`src/rtl/add_num_pkg.sv`:
```
// add_num_pkg: shared types and helpers for the add-two-numbers AFU operand path
package add_num_pkg;

    localparam int OPND_W_DEF = 8;

    typedef enum logic [1:0] {
        IDLE,
        REQ,
        WAIT_RSP,
        OUT
    } t_rd_state;

    typedef struct packed {
        logic [OPND_W_DEF-1:0] a;
        logic [OPND_W_DEF-1:0] b;
    } t_opnd_pair;

    // a sits in the low operand slot of the line, b directly above it
    function automatic t_opnd_pair opnd_slice(input logic [2*OPND_W_DEF-1:0] lo);
        t_opnd_pair p;
        p.a = lo[OPND_W_DEF-1:0];
        p.b = lo[2*OPND_W_DEF-1:OPND_W_DEF];
        return p;
    endfunction

endpackage

```
`src/rtl/add_num_watchdog.sv`:
```
// add_num_watchdog: counts cycles while run_i is high and flags the cycle the limit is hit
module add_num_watchdog #(
    parameter int TIMEOUT_CYCLES = 1024
) (
    input  logic clk,
    input  logic reset_n,
    input  logic run_i,
    output logic expired_o
);

    localparam int CNT_W = $clog2(TIMEOUT_CYCLES + 1);

    logic [CNT_W-1:0] cnt_q, cnt_d;

    // count only while waiting; any other cycle re-arms the counter at zero
    always_comb cnt_d = run_i ? cnt_q + CNT_W'(1) : '0;

    // counter register
    always_ff @(posedge clk)
        if (!reset_n) cnt_q <= '0;
        else          cnt_q <= cnt_d;

    assign expired_o = run_i && (cnt_q == CNT_W'(TIMEOUT_CYCLES - 1));

endmodule

```
`src/rtl/add_num_rd_engine.sv`:
```
// add_num_rd_engine: fetches one cache line over CCI-P c0 and hands operands a/b downstream.
// Optional response watchdog enabled with ADD_NUM_RD_TIMEOUT_EN.
module add_num_rd_engine
    import add_num_pkg::*;
#(
    parameter int ADDR_W         = 42,
    parameter int DATA_W         = 512,
    parameter int MDATA_W        = 16,
    parameter int OPND_W         = OPND_W_DEF,
    parameter int TIMEOUT_CYCLES = 1024
) (
    input  logic               clk,
    input  logic               reset_n,
    input  logic               start,
    input  logic [ADDR_W-1:0]  start_addr,
    output logic               busy,
    input  logic               c0_almfull,
    output logic               c0_req_valid,
    output logic [ADDR_W-1:0]  c0_req_addr,
    output logic [MDATA_W-1:0] c0_req_mdata,
    input  logic               c0_rsp_valid,
    input  logic [MDATA_W-1:0] c0_rsp_mdata,
    input  logic [DATA_W-1:0]  c0_rsp_data,
    output logic               op_valid,
    input  logic               op_ready,
    output logic [OPND_W-1:0]  op_a,
    output logic [OPND_W-1:0]  op_b,
    output logic               done,
    output logic               err
);

    t_rd_state          state_q, state_d;
    logic [ADDR_W-1:0]  addr_q, addr_d;
    logic [MDATA_W-1:0] tag_q, tag_d;
    logic               req_valid_q, req_valid_d;
    logic [ADDR_W-1:0]  req_addr_q, req_addr_d;
    logic [MDATA_W-1:0] req_mdata_q, req_mdata_d;
    logic               op_valid_q, op_valid_d;
    logic [OPND_W-1:0]  op_a_q, op_a_d, op_b_q, op_b_d;
    logic               done_q, done_d, err_q, err_d;
    logic               rsp_hit, timeout;
    logic               rsp_unused;

    // only the issued tag counts; everything else on c0 belongs to someone else or is stale
    assign rsp_hit    = c0_rsp_valid && (c0_rsp_mdata == req_mdata_q);
    assign rsp_unused = ^c0_rsp_data[DATA_W-1:2*OPND_W];

`ifdef ADD_NUM_RD_TIMEOUT_EN
    add_num_watchdog #(
        .TIMEOUT_CYCLES(TIMEOUT_CYCLES)
    ) u_watchdog (
        .clk      (clk),
        .reset_n  (reset_n),
        .run_i    (state_q == WAIT_RSP),
        .expired_o(timeout)
    );
`else
    localparam int TIMEOUT_UNUSED = TIMEOUT_CYCLES;
    assign timeout = 1'b0;
`endif

    // fetch sequencing: a matching response outranks a same-cycle timeout
    always_comb begin
        state_d     = state_q;
        addr_d      = addr_q;
        tag_d       = tag_q;
        req_valid_d = 1'b0;
        req_addr_d  = req_addr_q;
        req_mdata_d = req_mdata_q;
        op_valid_d  = op_valid_q;
        op_a_d      = op_a_q;
        op_b_d      = op_b_q;
        done_d      = 1'b0;
        err_d       = 1'b0;
        case (state_q)
            IDLE: if (start) begin
                addr_d  = start_addr;
                state_d = REQ;
            end
            REQ: if (!c0_almfull) begin
                req_valid_d = 1'b1;
                req_addr_d  = addr_q;
                req_mdata_d = tag_q;
                tag_d       = tag_q + MDATA_W'(1);
                state_d     = WAIT_RSP;
            end
            WAIT_RSP: if (rsp_hit) begin
                op_valid_d = 1'b1;
                op_a_d     = c0_rsp_data[OPND_W-1:0];
                op_b_d     = c0_rsp_data[2*OPND_W-1:OPND_W];
                state_d    = OUT;
            end else if (timeout) begin
                err_d   = 1'b1;
                state_d = IDLE;
            end
            OUT: if (op_ready) begin
                op_valid_d = 1'b0;
                done_d     = 1'b1;
                state_d    = IDLE;
            end
            default: state_d = IDLE;
        endcase
    end

    // state and output registers
    always_ff @(posedge clk) begin
        if (!reset_n) begin
            state_q     <= IDLE;
            addr_q      <= '0;
            tag_q       <= '0;
            req_valid_q <= 1'b0;
            req_addr_q  <= '0;
            req_mdata_q <= '0;
            op_valid_q  <= 1'b0;
            op_a_q      <= '0;
            op_b_q      <= '0;
            done_q      <= 1'b0;
            err_q       <= 1'b0;
        end else begin
            state_q     <= state_d;
            addr_q      <= addr_d;
            tag_q       <= tag_d;
            req_valid_q <= req_valid_d;
            req_addr_q  <= req_addr_d;
            req_mdata_q <= req_mdata_d;
            op_valid_q  <= op_valid_d;
            op_a_q      <= op_a_d;
            op_b_q      <= op_b_d;
            done_q      <= done_d;
            err_q       <= err_d;
        end
    end

    assign busy         = (state_q != IDLE);
    assign c0_req_valid = req_valid_q;
    assign c0_req_addr  = req_addr_q;
    assign c0_req_mdata = req_mdata_q;
    assign op_valid     = op_valid_q;
    assign op_a         = op_a_q;
    assign op_b         = op_b_q;
    assign done         = done_q;
    assign err          = err_q;

endmodule

```
`config.mk`:
```
export PLATFORM = ihp-sg13g2
export DESIGN_NAME = add_num_rd_engine
export DESIGN_NICKNAME = d
export VERILOG_FILES = /design/src/rtl/add_num_pkg.sv /design/src/rtl/add_num_watchdog.sv /design/src/rtl/add_num_rd_engine.sv
export SDC_FILE = /design/constraint.sdc
export NUM_CORES = 1
export LEC_CHECK = 0
export ABC_AREA = 1
export BUFFER_PORTS_ARGS = -buffer_cell sg13g2_buf_2
export CAP_MARGIN = 20
export CELL_PAD_IN_SITES_DETAIL_PLACEMENT = 1
export CELL_PAD_IN_SITES_GLOBAL_PLACEMENT = 2
export CORE_UTILIZATION = 20
export DETAILED_ROUTE_END_ITERATION = 10
export PLACE_DENSITY_LB_ADDON = 0.05
export SETUP_SLACK_MARGIN = 0.3
export SLEW_MARGIN = 20
export SYNTH_ARGS = -nofsm -noshare
export SYNTH_HDL_FRONTEND = slang
export SYNTH_SLANG_ARGS = --single-unit
```
`constraint.sdc`:
```
create_clock -name clk -period 1.2 [get_ports clk]
set_input_delay 0.24 -clock clk [delete_from_list [all_inputs] [get_ports clk]]
set_output_delay 0.24 -clock clk [all_outputs]
set_load 0.01 [all_outputs]
```
Yosys cells after proc, flatten, opt, wreduce, memory -nomap -nowiden --
Index checks and enable logic that the tools add are counted.
Storage, ports and cells: register bits 137, latch bits 0, RAM bits 0, ROM bits 0, output and inout port bits 79, memories 0
Cells by class: add/sub/neg operators 1, multiply operators 0, div/mod/pow operators 0, order comparisons 0, eq/ne operators 8, shifts and indexed selects 0, muxes and demuxes 10, bitwise logic cells 1, reduce and logical (&&, ||, !) cells 11
Operators by type and width (number):
- adder 16 x 1 -> 16 bit, second input constant | 1
- equality test 16 bit | 1
- AND reduction 2 bit | 5
- two-way mux 2 bit | 4
- != test 2 bit, second input constant | 4
- case mux 2 bit (4 select lines) | 1
- equality test 2 bit, second input constant | 2
- two-way mux 1 bit | 4
- AND reduction 4 bit | 1
- nonzero test 2 bit | 2
- AND reduction 3 bit | 1
- equality test 2 x 1 -> 1 bit, second input constant | 1
- zero test 2 bit | 1
- case mux 1 bit (2 select lines) | 1
- logical AND 1 bit | 1
- NOT 1 bit | 1

Longest topological paths before layout --
Gate-level depths: netlist of the first run.
depth after elaboration 4, depth in mapped cells 13, depth with buffers taken out 12

Least setup slack after synthesis of the first run --
No wires, ideal clock.
kind input to register, start point input port c0_almfull, end point register tag_q[9], library setup time 0.126 ns, arrival 1.027 ns, setup slack 0.046 ns, stages 10, buffers on the path 1, cells stage by stage nor3_2 buf_8 nand2_2 nor2b_2 nand3_1 nor2_2 nand2_2 nor2_2 nor2_1 nor3_2
Between the ends: longest elaborated chain between the ends 2
RTL lines:
- start: declaration | line add_num_rd_engine.sv:17 | input logic c0_almfull,
- NOT 1 bit (no line)
- AND reduction 2 bit (no line)
- end signal: assignment | line add_num_rd_engine.sv:122 | tag_q <= tag_d;
- end: declaration | line add_num_rd_engine.sv:34 | logic [MDATA_W-1:0] tag_q, tag_d;
No other way between the ends. A chain may end at the register's enable or synchronous reset.

Worst setup path in the final report of the first run --
start point register req_mdata_q[9], in the netlist c0_req_mdata[9], end point register op_b_q[4], in the netlist op_b[4]
Between the ends: longest elaborated chain between the ends 3
RTL lines:
- start: declaration | line add_num_rd_engine.sv:37 | logic [MDATA_W-1:0] req_mdata_q, req_mdata_d;
- start signal: assignment | line add_num_rd_engine.sv:125 | req_mdata_q <= req_mdata_d;
- equality test 16 bit | line add_num_rd_engine.sv:45 | assign rsp_hit = c0_rsp_valid && (c0_rsp_mdata == req_mdata_q);
- logical AND 1 bit | line add_num_rd_engine.sv:45
- AND reduction 2 bit (no line)
- end signal: assignment | line add_num_rd_engine.sv:128 | op_b_q <= op_b_d;
- end: declaration | line add_num_rd_engine.sv:39 | logic [OPND_W-1:0] op_a_q, op_a_d, op_b_q, op_b_d;
No other way between the ends.

==> results of run 1 <==
[metrics by stage]
stage	setup WS, ps	total power, mW	util [%]	setup TNS (ps)	hold WS, ps
after CTS	-250	16.1	34.7	-4060	26.3
after global placement	-380	8.83	26.6	-6690	270
after detailed placement	-378	8.87	26.6	-7110	274
after floorplan	46.6	7.94	-	0	262
final	-169	16.4	37.0	-2670	52.5
after global routing	-376	17.2	37.0	-6770	33.2
[cell usage in the layout, fill, tap and decap left out]
cell type,instances
inv_4,5
xnor2_1,7
xor2_1,1
tielo,1
nor2b_1,4
nand3_1,10
nand2_2,20
inv_16,1
nor3_1,3
nor3_2,13
inv_2,5
nand2b_2,1
nor2b_2,3
buf_16,62
buf_4,5
tiehi,137
nor2_2,24
nand2b_1,18
buf_1,116
nand2_1,27
nor4_2,1
buf_8,120
inv_1,71
nand4_1,1
a21oi_2,13
o21ai_1,100
nor2_1,45
dfrbpq_1,84
dfrbpq_2,53
a21oi_1,94
buf_2,140
[flip-flops by register name, indices dropped and copies added, names as in the netlist]
register / flops
op_a: 8
state_q: 2
c0_req_addr: 42
tag_q: 16
op_b: 8
op_valid: 1
addr_q: 42
c0_req_valid: 1
done: 1
c0_req_mdata: 16
[logic make-up after synthesis]
group	Yosys count	share of synthesized area, %
AO/OA/AOI/OAI	207	17.3
AND/OR/NAND/NOR	170	12.8
flip-flops	137	61.9
buffers and inverters	115	6.70
XOR/XNOR	8	1.07
other	2	0.134
[cell type report]
| class | instances | area, sq um |
|---|---|---|
| repair buffers | 394 | 6320 |
| inverters | 73 | 463 |
| flip-flops and latches | 137 | 6810 |
| fillers | 3696 | 33700 |
| clock buffers | 49 | 1500 |
| multi-input cells | 385 | 3680 |
| clock inverters | 9 | 49.0 |
| tie cells | 138 | 1000 |
[power groups by stage]
stage	clock network (mW)	logic (mW)	registers, mW
6_report	5.73	3.51	7.19
2_1_floorplan	0	0.745	7.19
5_1_grt	6.17	3.79	7.23
3_3_place_gp	0	1.67	7.16
3_5_place_dp	0	1.70	7.17
4_1_cts	5.90	3.03	7.17
[layer usage]
layer | wire, um | up-vias
Metal2 | 15600 | 2341
Metal5 | 0 | -
Metal1 | - | 3161
Metal4 | 163 | 0
Metal3 | 14900 | 21
[path summary, 6_finish.rpt]
| path | from | to | slack [ps] | depth (start not counted) |
|---|---|---|---|---|
| max | c0_req_mdata[9]$_SDFFE_PN0P_ | op_b[4]$_SDFFE_PN0P_ | -170 | 11 |
| min reg2reg | tag_q[15]$_SDFFE_PN0P_ | tag_q[15]$_SDFFE_PN0P_ | 280 | 2 |
| min | c0_rsp_data[8] | op_b[0]$_SDFFE_PN0P_ | 50 | 3 |
| max reg2reg | c0_req_mdata[9]$_SDFFE_PN0P_ | op_b[4]$_SDFFE_PN0P_ | -170 | 11 |
[critical path, stage by stage (launching register included)]
cell and delay (ps):
dfrbpq_2 200, xnor2_1 100, nand3_1 110, nor2_2 80
nand3_1 160, buf_4 120, nand2b_2 130, buf_8 110
buf_4 80, nand2b_1 40, nand2_1 60, nor2_2 50
[repair_timing]
item / in CTS / in global routing
setup endpoints to repair: 210 / 214
gates resized for setup: 240 / 120
setup buffers: 74 / 36
pin swaps: 30 / 43
hold endpoints to repair: 0 / 0
==> results.tsv, run 1 <==
stage	metric	value	unit
outcome	outcome	complete, but fails checks	
outcome	failed_checks	fanout limit, setup timing	
global_routing	metal3_usage	10.0	%
yosys	ys_top_cells_by_count	137 x dfrbpq_1, 107 x a21oi_1, 100 x o21ai_1, 72 x inv_1, 65 x nor2_1	
floorplan	die_x	268	um
global_routing	antenna_found_initial	0	
sta	timing.fmax	730	MHz
global_routing	grt.total_usage	5.59	%
sta	worst_slack	-169	ps
sta	slew_headroom	92.3	%
cells_and_area	layout.nets	1754	
power_and_ir_drop	clkPwrFrac	34.9	%
placement	post_dp_cell_area	14300	sq um
yosys	synth_largest_area_cell	dfrbpq_1	
power_and_ir_drop	combPwrFrac	21.4	%
yosys	ys_seq_area_share	61.9	%
yosys	yosysMostFrequentCell	dfrbpq_1	
floorplan	taps	0	
cells_and_area	layout.cells.non_filler	1185	
cts	clock-root-buffer	buf_8	
placement	place_hpwl	23.1	mm
cts	clk_latency	370	ps
cts	cts-htree-levels	5	
floorplan	die_h	268	um
floorplan	coreArea	53600	sq um
yosys	ys_types	24	
worst_setup_path	end_kind	flop	
placement	gp_congestion	0.538	
cts	cts_tree	done	
min_path	hold_path_class	in2reg	
power_and_ir_drop	p_per_area	829	nW/um^2
sta	fin_crit_sh	114	%
global_routing	grt_pass1_wl	45.1	mm
route	drc	0	
worst_setup_path	cp-start-kind	flop	
cts	clockBufferDepth	3	
route	drt_iter0_drc	195	
placement	dpl.cell_count	1017	
yosys	synth.area.top_cells	dfrbpq_1 62%, a21oi_1 9.0%, o21ai_1 8.4%, nor2_1 4.4%, inv_1 3.6%	
cts	numCtsBuffers	49	
cts	cts_sinks	137	
route	drt_pass1_iterations	4	
route	drt-total-wl	30.6	mm
yosys	syn_area	10800	sq um
cells_and_area	post-route-cell-area	19800	sq um
cts	clkTransAtPathRegs	30	ps
sta	period_minus_slack	1370	ps
sta	drv_fanout	1	
cells_and_area	drive_gt1_share	39.3	%
yosys	ys_warn_count	1	
cells_and_area	area_growth	83.0	%
yosys	ys_ff_latch	137	
global_routing	grt_use_metal2	12.6	%
floorplan	start_util	20.2	%
cts	cts_hold_buf	0	
global_routing	grt_max_degree	17	
global_routing	globalRouteOverflowTotal	0	
route	viasPerCell	4.66	
power_and_ir_drop	p_sw	3.20	mW
placement	portBuffers	157	
sta	worst_pin_slew	193	ps
yosys	synthCells	639	
route	via_count	5523	
sta	rsz0062_at_grt	true	
power_and_ir_drop	peakVddDrop	10.8	mV
worst_setup_path	critical_path_arrival	1610	ps
sta	skew	6.25	ps
route	wl_per_cell	25.8	um
power_and_ir_drop	share_seq_of_total_power	43.8	%
yosys	avgSynthCellArea	17.0	sq um
power_and_ir_drop	leakagePower	2220	nW
floorplan	dieArea	71700	sq um
global_routing	gr-max-usage-layer	Metal2	
sta	setup_viol	19	
sta	finalHoldViolations	0	
yosys	synthDominantCellAreaShare	61.9	%
yosys	synth_top_flop_cell	dfrbpq_1	
global_routing	grt_pass1_vias	6365	
global_routing	grt_use_metal4	0	%
sta	slew_viol_final	0	
cells_and_area	diodes	0	
route	ant_nets	0	
power_and_ir_drop	p_int	13.2	mW
flow_run	maxCapViolations	0	
worst_setup_path	critPathRequiredTime	1440	ps
worst_setup_path	cp_max_fo	5	
floorplan	rows	61	
worst_setup_path	crit_type	reg2reg	
power_and_ir_drop	p_sw_share	19.5	%
floorplan	io_pins	655	
Note: power is estimated with default switching activity, not from simulation.
==> inputs of run 2 (changes only) <==
Settings changed: ABC_AREA 1 to default, CORE_UTILIZATION 20 to 21.
==> run 2 against run 1 <==
  * The run still ends with fanout limit, setup timing unresolved
  * Sequential power is 11% lower
  * Sequential share of layout area is 0.98 points lower
  * Sequential cell count stayed put
  * Final cell count is 0.68% higher
  * Critical path type unchanged
  * Largest power group unchanged
==> results.tsv, run 2 <==
stage	metric	value	unit
yosys	synth_top_flop_cell	dfrbpq_1	
yosys	synth_largest_area_cell	dfrbpq_1	
global_routing	globalRouteOverflowTotal	0	
yosys	ys_types	29	
cells_and_area	multi_input_comb_area	4900	sq um
global_routing	grt_max_degree	17	
outcome	outcome	complete, but fails checks	
worst_setup_path	slowest_delay	240	ps
floorplan	coreArea	53500	sq um
worst_setup_path	critPathRequiredTime	1440	ps
cts	clock-root-buffer	buf_8	
worst_setup_path	crit_buf_inv	2	
sta	period_minus_slack	1250	ps
worst_setup_path	end_kind	flop	
sta	slew_headroom	89.8	%
cts	numCtsBuffers	49	
worst_setup_path	cp_max_fo	5	
min_path	hold_path_class	in2reg	
cts	cts_tree	done	
cells_and_area	fillCellCount	3663	
placement	place_hpwl	25.3	mm
cells_and_area	mostFrequentLayoutCells	150 x buf_1, 137 x tiehi, 133 x buf_8	
route	wl_per_cell	28.1	um
cts	clkTransAtPathRegs	30	ps
sta	setup_viol	18	
sta	timing.fmax	798	MHz
yosys	synthDominantCellAreaShare	59.3	%
yosys	synth.area.top_cells	dfrbpq_1 59%, a21oi_1 9.6%, nand2_1 6.9%, o21ai_1 6.1%, nand2b_1 3.7%	
global_routing	grt_pass1_vias	6598	
route	drt_pass1_iterations	4	
yosys	synthCells	645	
worst_setup_path	crit_slowest_cell	and4_2	
global_routing	grt.total_usage	6.12	%
route	drt_iter0_drc	137	
floorplan	die_x	267	um
placement	portBuffers	157	
cells_and_area	layout.nets	1762	
power_and_ir_drop	peakVddDrop	13.4	mV
yosys	syn_area	11300	sq um
sta	worst_slack	-53.4	ps
worst_setup_path	crit_family	simple AND/OR/NAND/NOR gates	
power_and_ir_drop	leakagePower	2170	nW
sta	rsz0062_at_grt	true	
sta	fin_crit_sh	104	%
cells_and_area	final_common_cell	buf_1	
sta	finalHoldViolations	0	
floorplan	start_util	21.2	%
floorplan	dieArea	71400	sq um
flow_run	maxCapViolations	0	
sta	whs	41.0	ps
worst_setup_path	crit_chain	xor2_1 -> nor4_2 -> buf_2 -> and4_2 -> buf_8 -> nand3_1 -> a21oi_1	
route	viasPerCell	4.90	
route	via_count	5842	
worst_setup_path	crit_type	reg2reg	
cells_and_area	diodes	0	
cells_and_area	area_growth	80.5	%
worst_setup_path	critical_path_arrival	1500	ps
yosys	ys_top_cells_by_count	137 x dfrbpq_1, 120 x a21oi_1, 108 x nand2_1, 76 x o21ai_1, 46 x nand2b_1	
outcome	failed_checks	fanout limit, setup timing	
route	ant_nets	0	
cells_and_area	regArea	6810	sq um
route	drt-total-wl	33.5	mm
placement	gp_congestion	0.532	
sta	slew_viol_final	0	
power_and_ir_drop	p_per_area	657	nW/um^2
yosys	ys_ff_latch	137	
placement	dpl.cell_count	1010	
cells_and_area	layout.cells.non_filler	1193	
floorplan	io_pins	655	
worst_setup_path	cp-start-kind	flop	
yosys	ys_seq_area_share	59.3	%
cts	clk_latency	370	ps
yosys	yosysMostFrequentCell	dfrbpq_1	
floorplan	taps	0	
cts	cts_hold_buf	0	
sta	skew	7.86	ps
sta	drv_fanout	1	
cells_and_area	drive_gt1_share	47.0	%
global_routing	antenna_found_initial	0	
placement	place_ws	-224	ps
route	drc	0	
floorplan	die_h	267	um
cts	cts_sinks	137	
yosys	avgSynthCellArea	17.5	sq um
cts	clockBufferDepth	3	
yosys	ys_warn_count	1	
cts	cts-htree-levels	5	
sta	worst_pin_slew	255	ps
floorplan	rows	61	
global_routing	grt_pass1_wl	49.5	mm
==> run 2: repair_timing <==
item / in CTS / in global routing
setup buffers: 85 / 40
endpoints found under the setup margin: 212 / 215
pin swaps: 57 / 13
resized for setup: 399 / 66
==> run 2: cell type report <==
type / count / share of cell area, %
repair buffers: 413 / 30.1
clock inverters: 9 / 0.240
inverters: 3 / 0.0799
clock buffers: 49 / 7.36
flip-flops and latches: 137 / 33.3
tie cells: 138 / 4.90
multi-input cells: 444 / 24.0
==> run 2: stage by stage <==
step | cell area (sq um) | util (%) | TNS (ps) | power [mW]
global route | 20400 | 38.2 | -2460 | 13.9
finish | 20400 | 38.2 | -369 | 13.4
global placement | 14400 | 27.0 | -2970 | 7.11
floorplan | 12600 | - | 0 | 6.83
CTS | 19600 | 36.6 | -1020 | 13.5
detailed placement | 14400 | 27.0 | -4170 | 7.12
==> run 2: cell families (layout without fill, tap and decap cells) <==
kind of cell / count (synthesis) / count (layout) / share of synthesized area [%]
simple gates: 219 / 219 / 16.2
compound gates: 196 / 196 / 15.7
flops: 137 / 137 / 59.3
buf+inv: 62 / 474 / 4.91
xor+xnor: 28 / 28 / 3.59
other cells: 2 / 138 / 0.128
mux: 1 / 1 / 0.160
==> run 2: power breakdown <==
part | internal (mW) | switching, mW | total [mW]
sequential | 6.36 | 0.0566 | 6.42
clock | 3.97 | 1.76 | 5.74
combinational | 0.754 | 0.518 | 1.27
==> run 2: worst register-to-register path: stages, from the launching register on <==
cell      delay (ps)
dfrbpq_2         190
xor2_1           110
nor4_2           160
buf_2            120
and4_2           240
buf_8            110
nand3_1          100
a21oi_1           90
==> run 2: worst paths after layout <==
| check | from | to | slack [ps] | depth (start not counted) |
|---|---|---|---|---|
| worst max-delay path | c0_req_mdata[14]$_SDFFE_PN0P_ | op_a[7]$_SDFFE_PN0P_ | -50 | 7 |
| worst min-delay path | start_addr[9] | addr_q[9]$_SDFFE_PN0P_ | 40 | 3 |
| worst max register to register | c0_req_mdata[14]$_SDFFE_PN0P_ | op_a[7]$_SDFFE_PN0P_ | -50 | 7 |
| worst min register to register | addr_q[41]$_SDFFE_PN0P_ | c0_req_addr[41]$_SDFFE_PN0P_ | 290 | 2 |
==> run 2: routing by layer <==
layer,global-route usage (%),wire length [um],vias up
Metal4,0.144,278,0
Metal1,-,-,3256
Metal2,14.1,17500,2557
Metal5,0,0,-
Metal3,10.6,15700,29
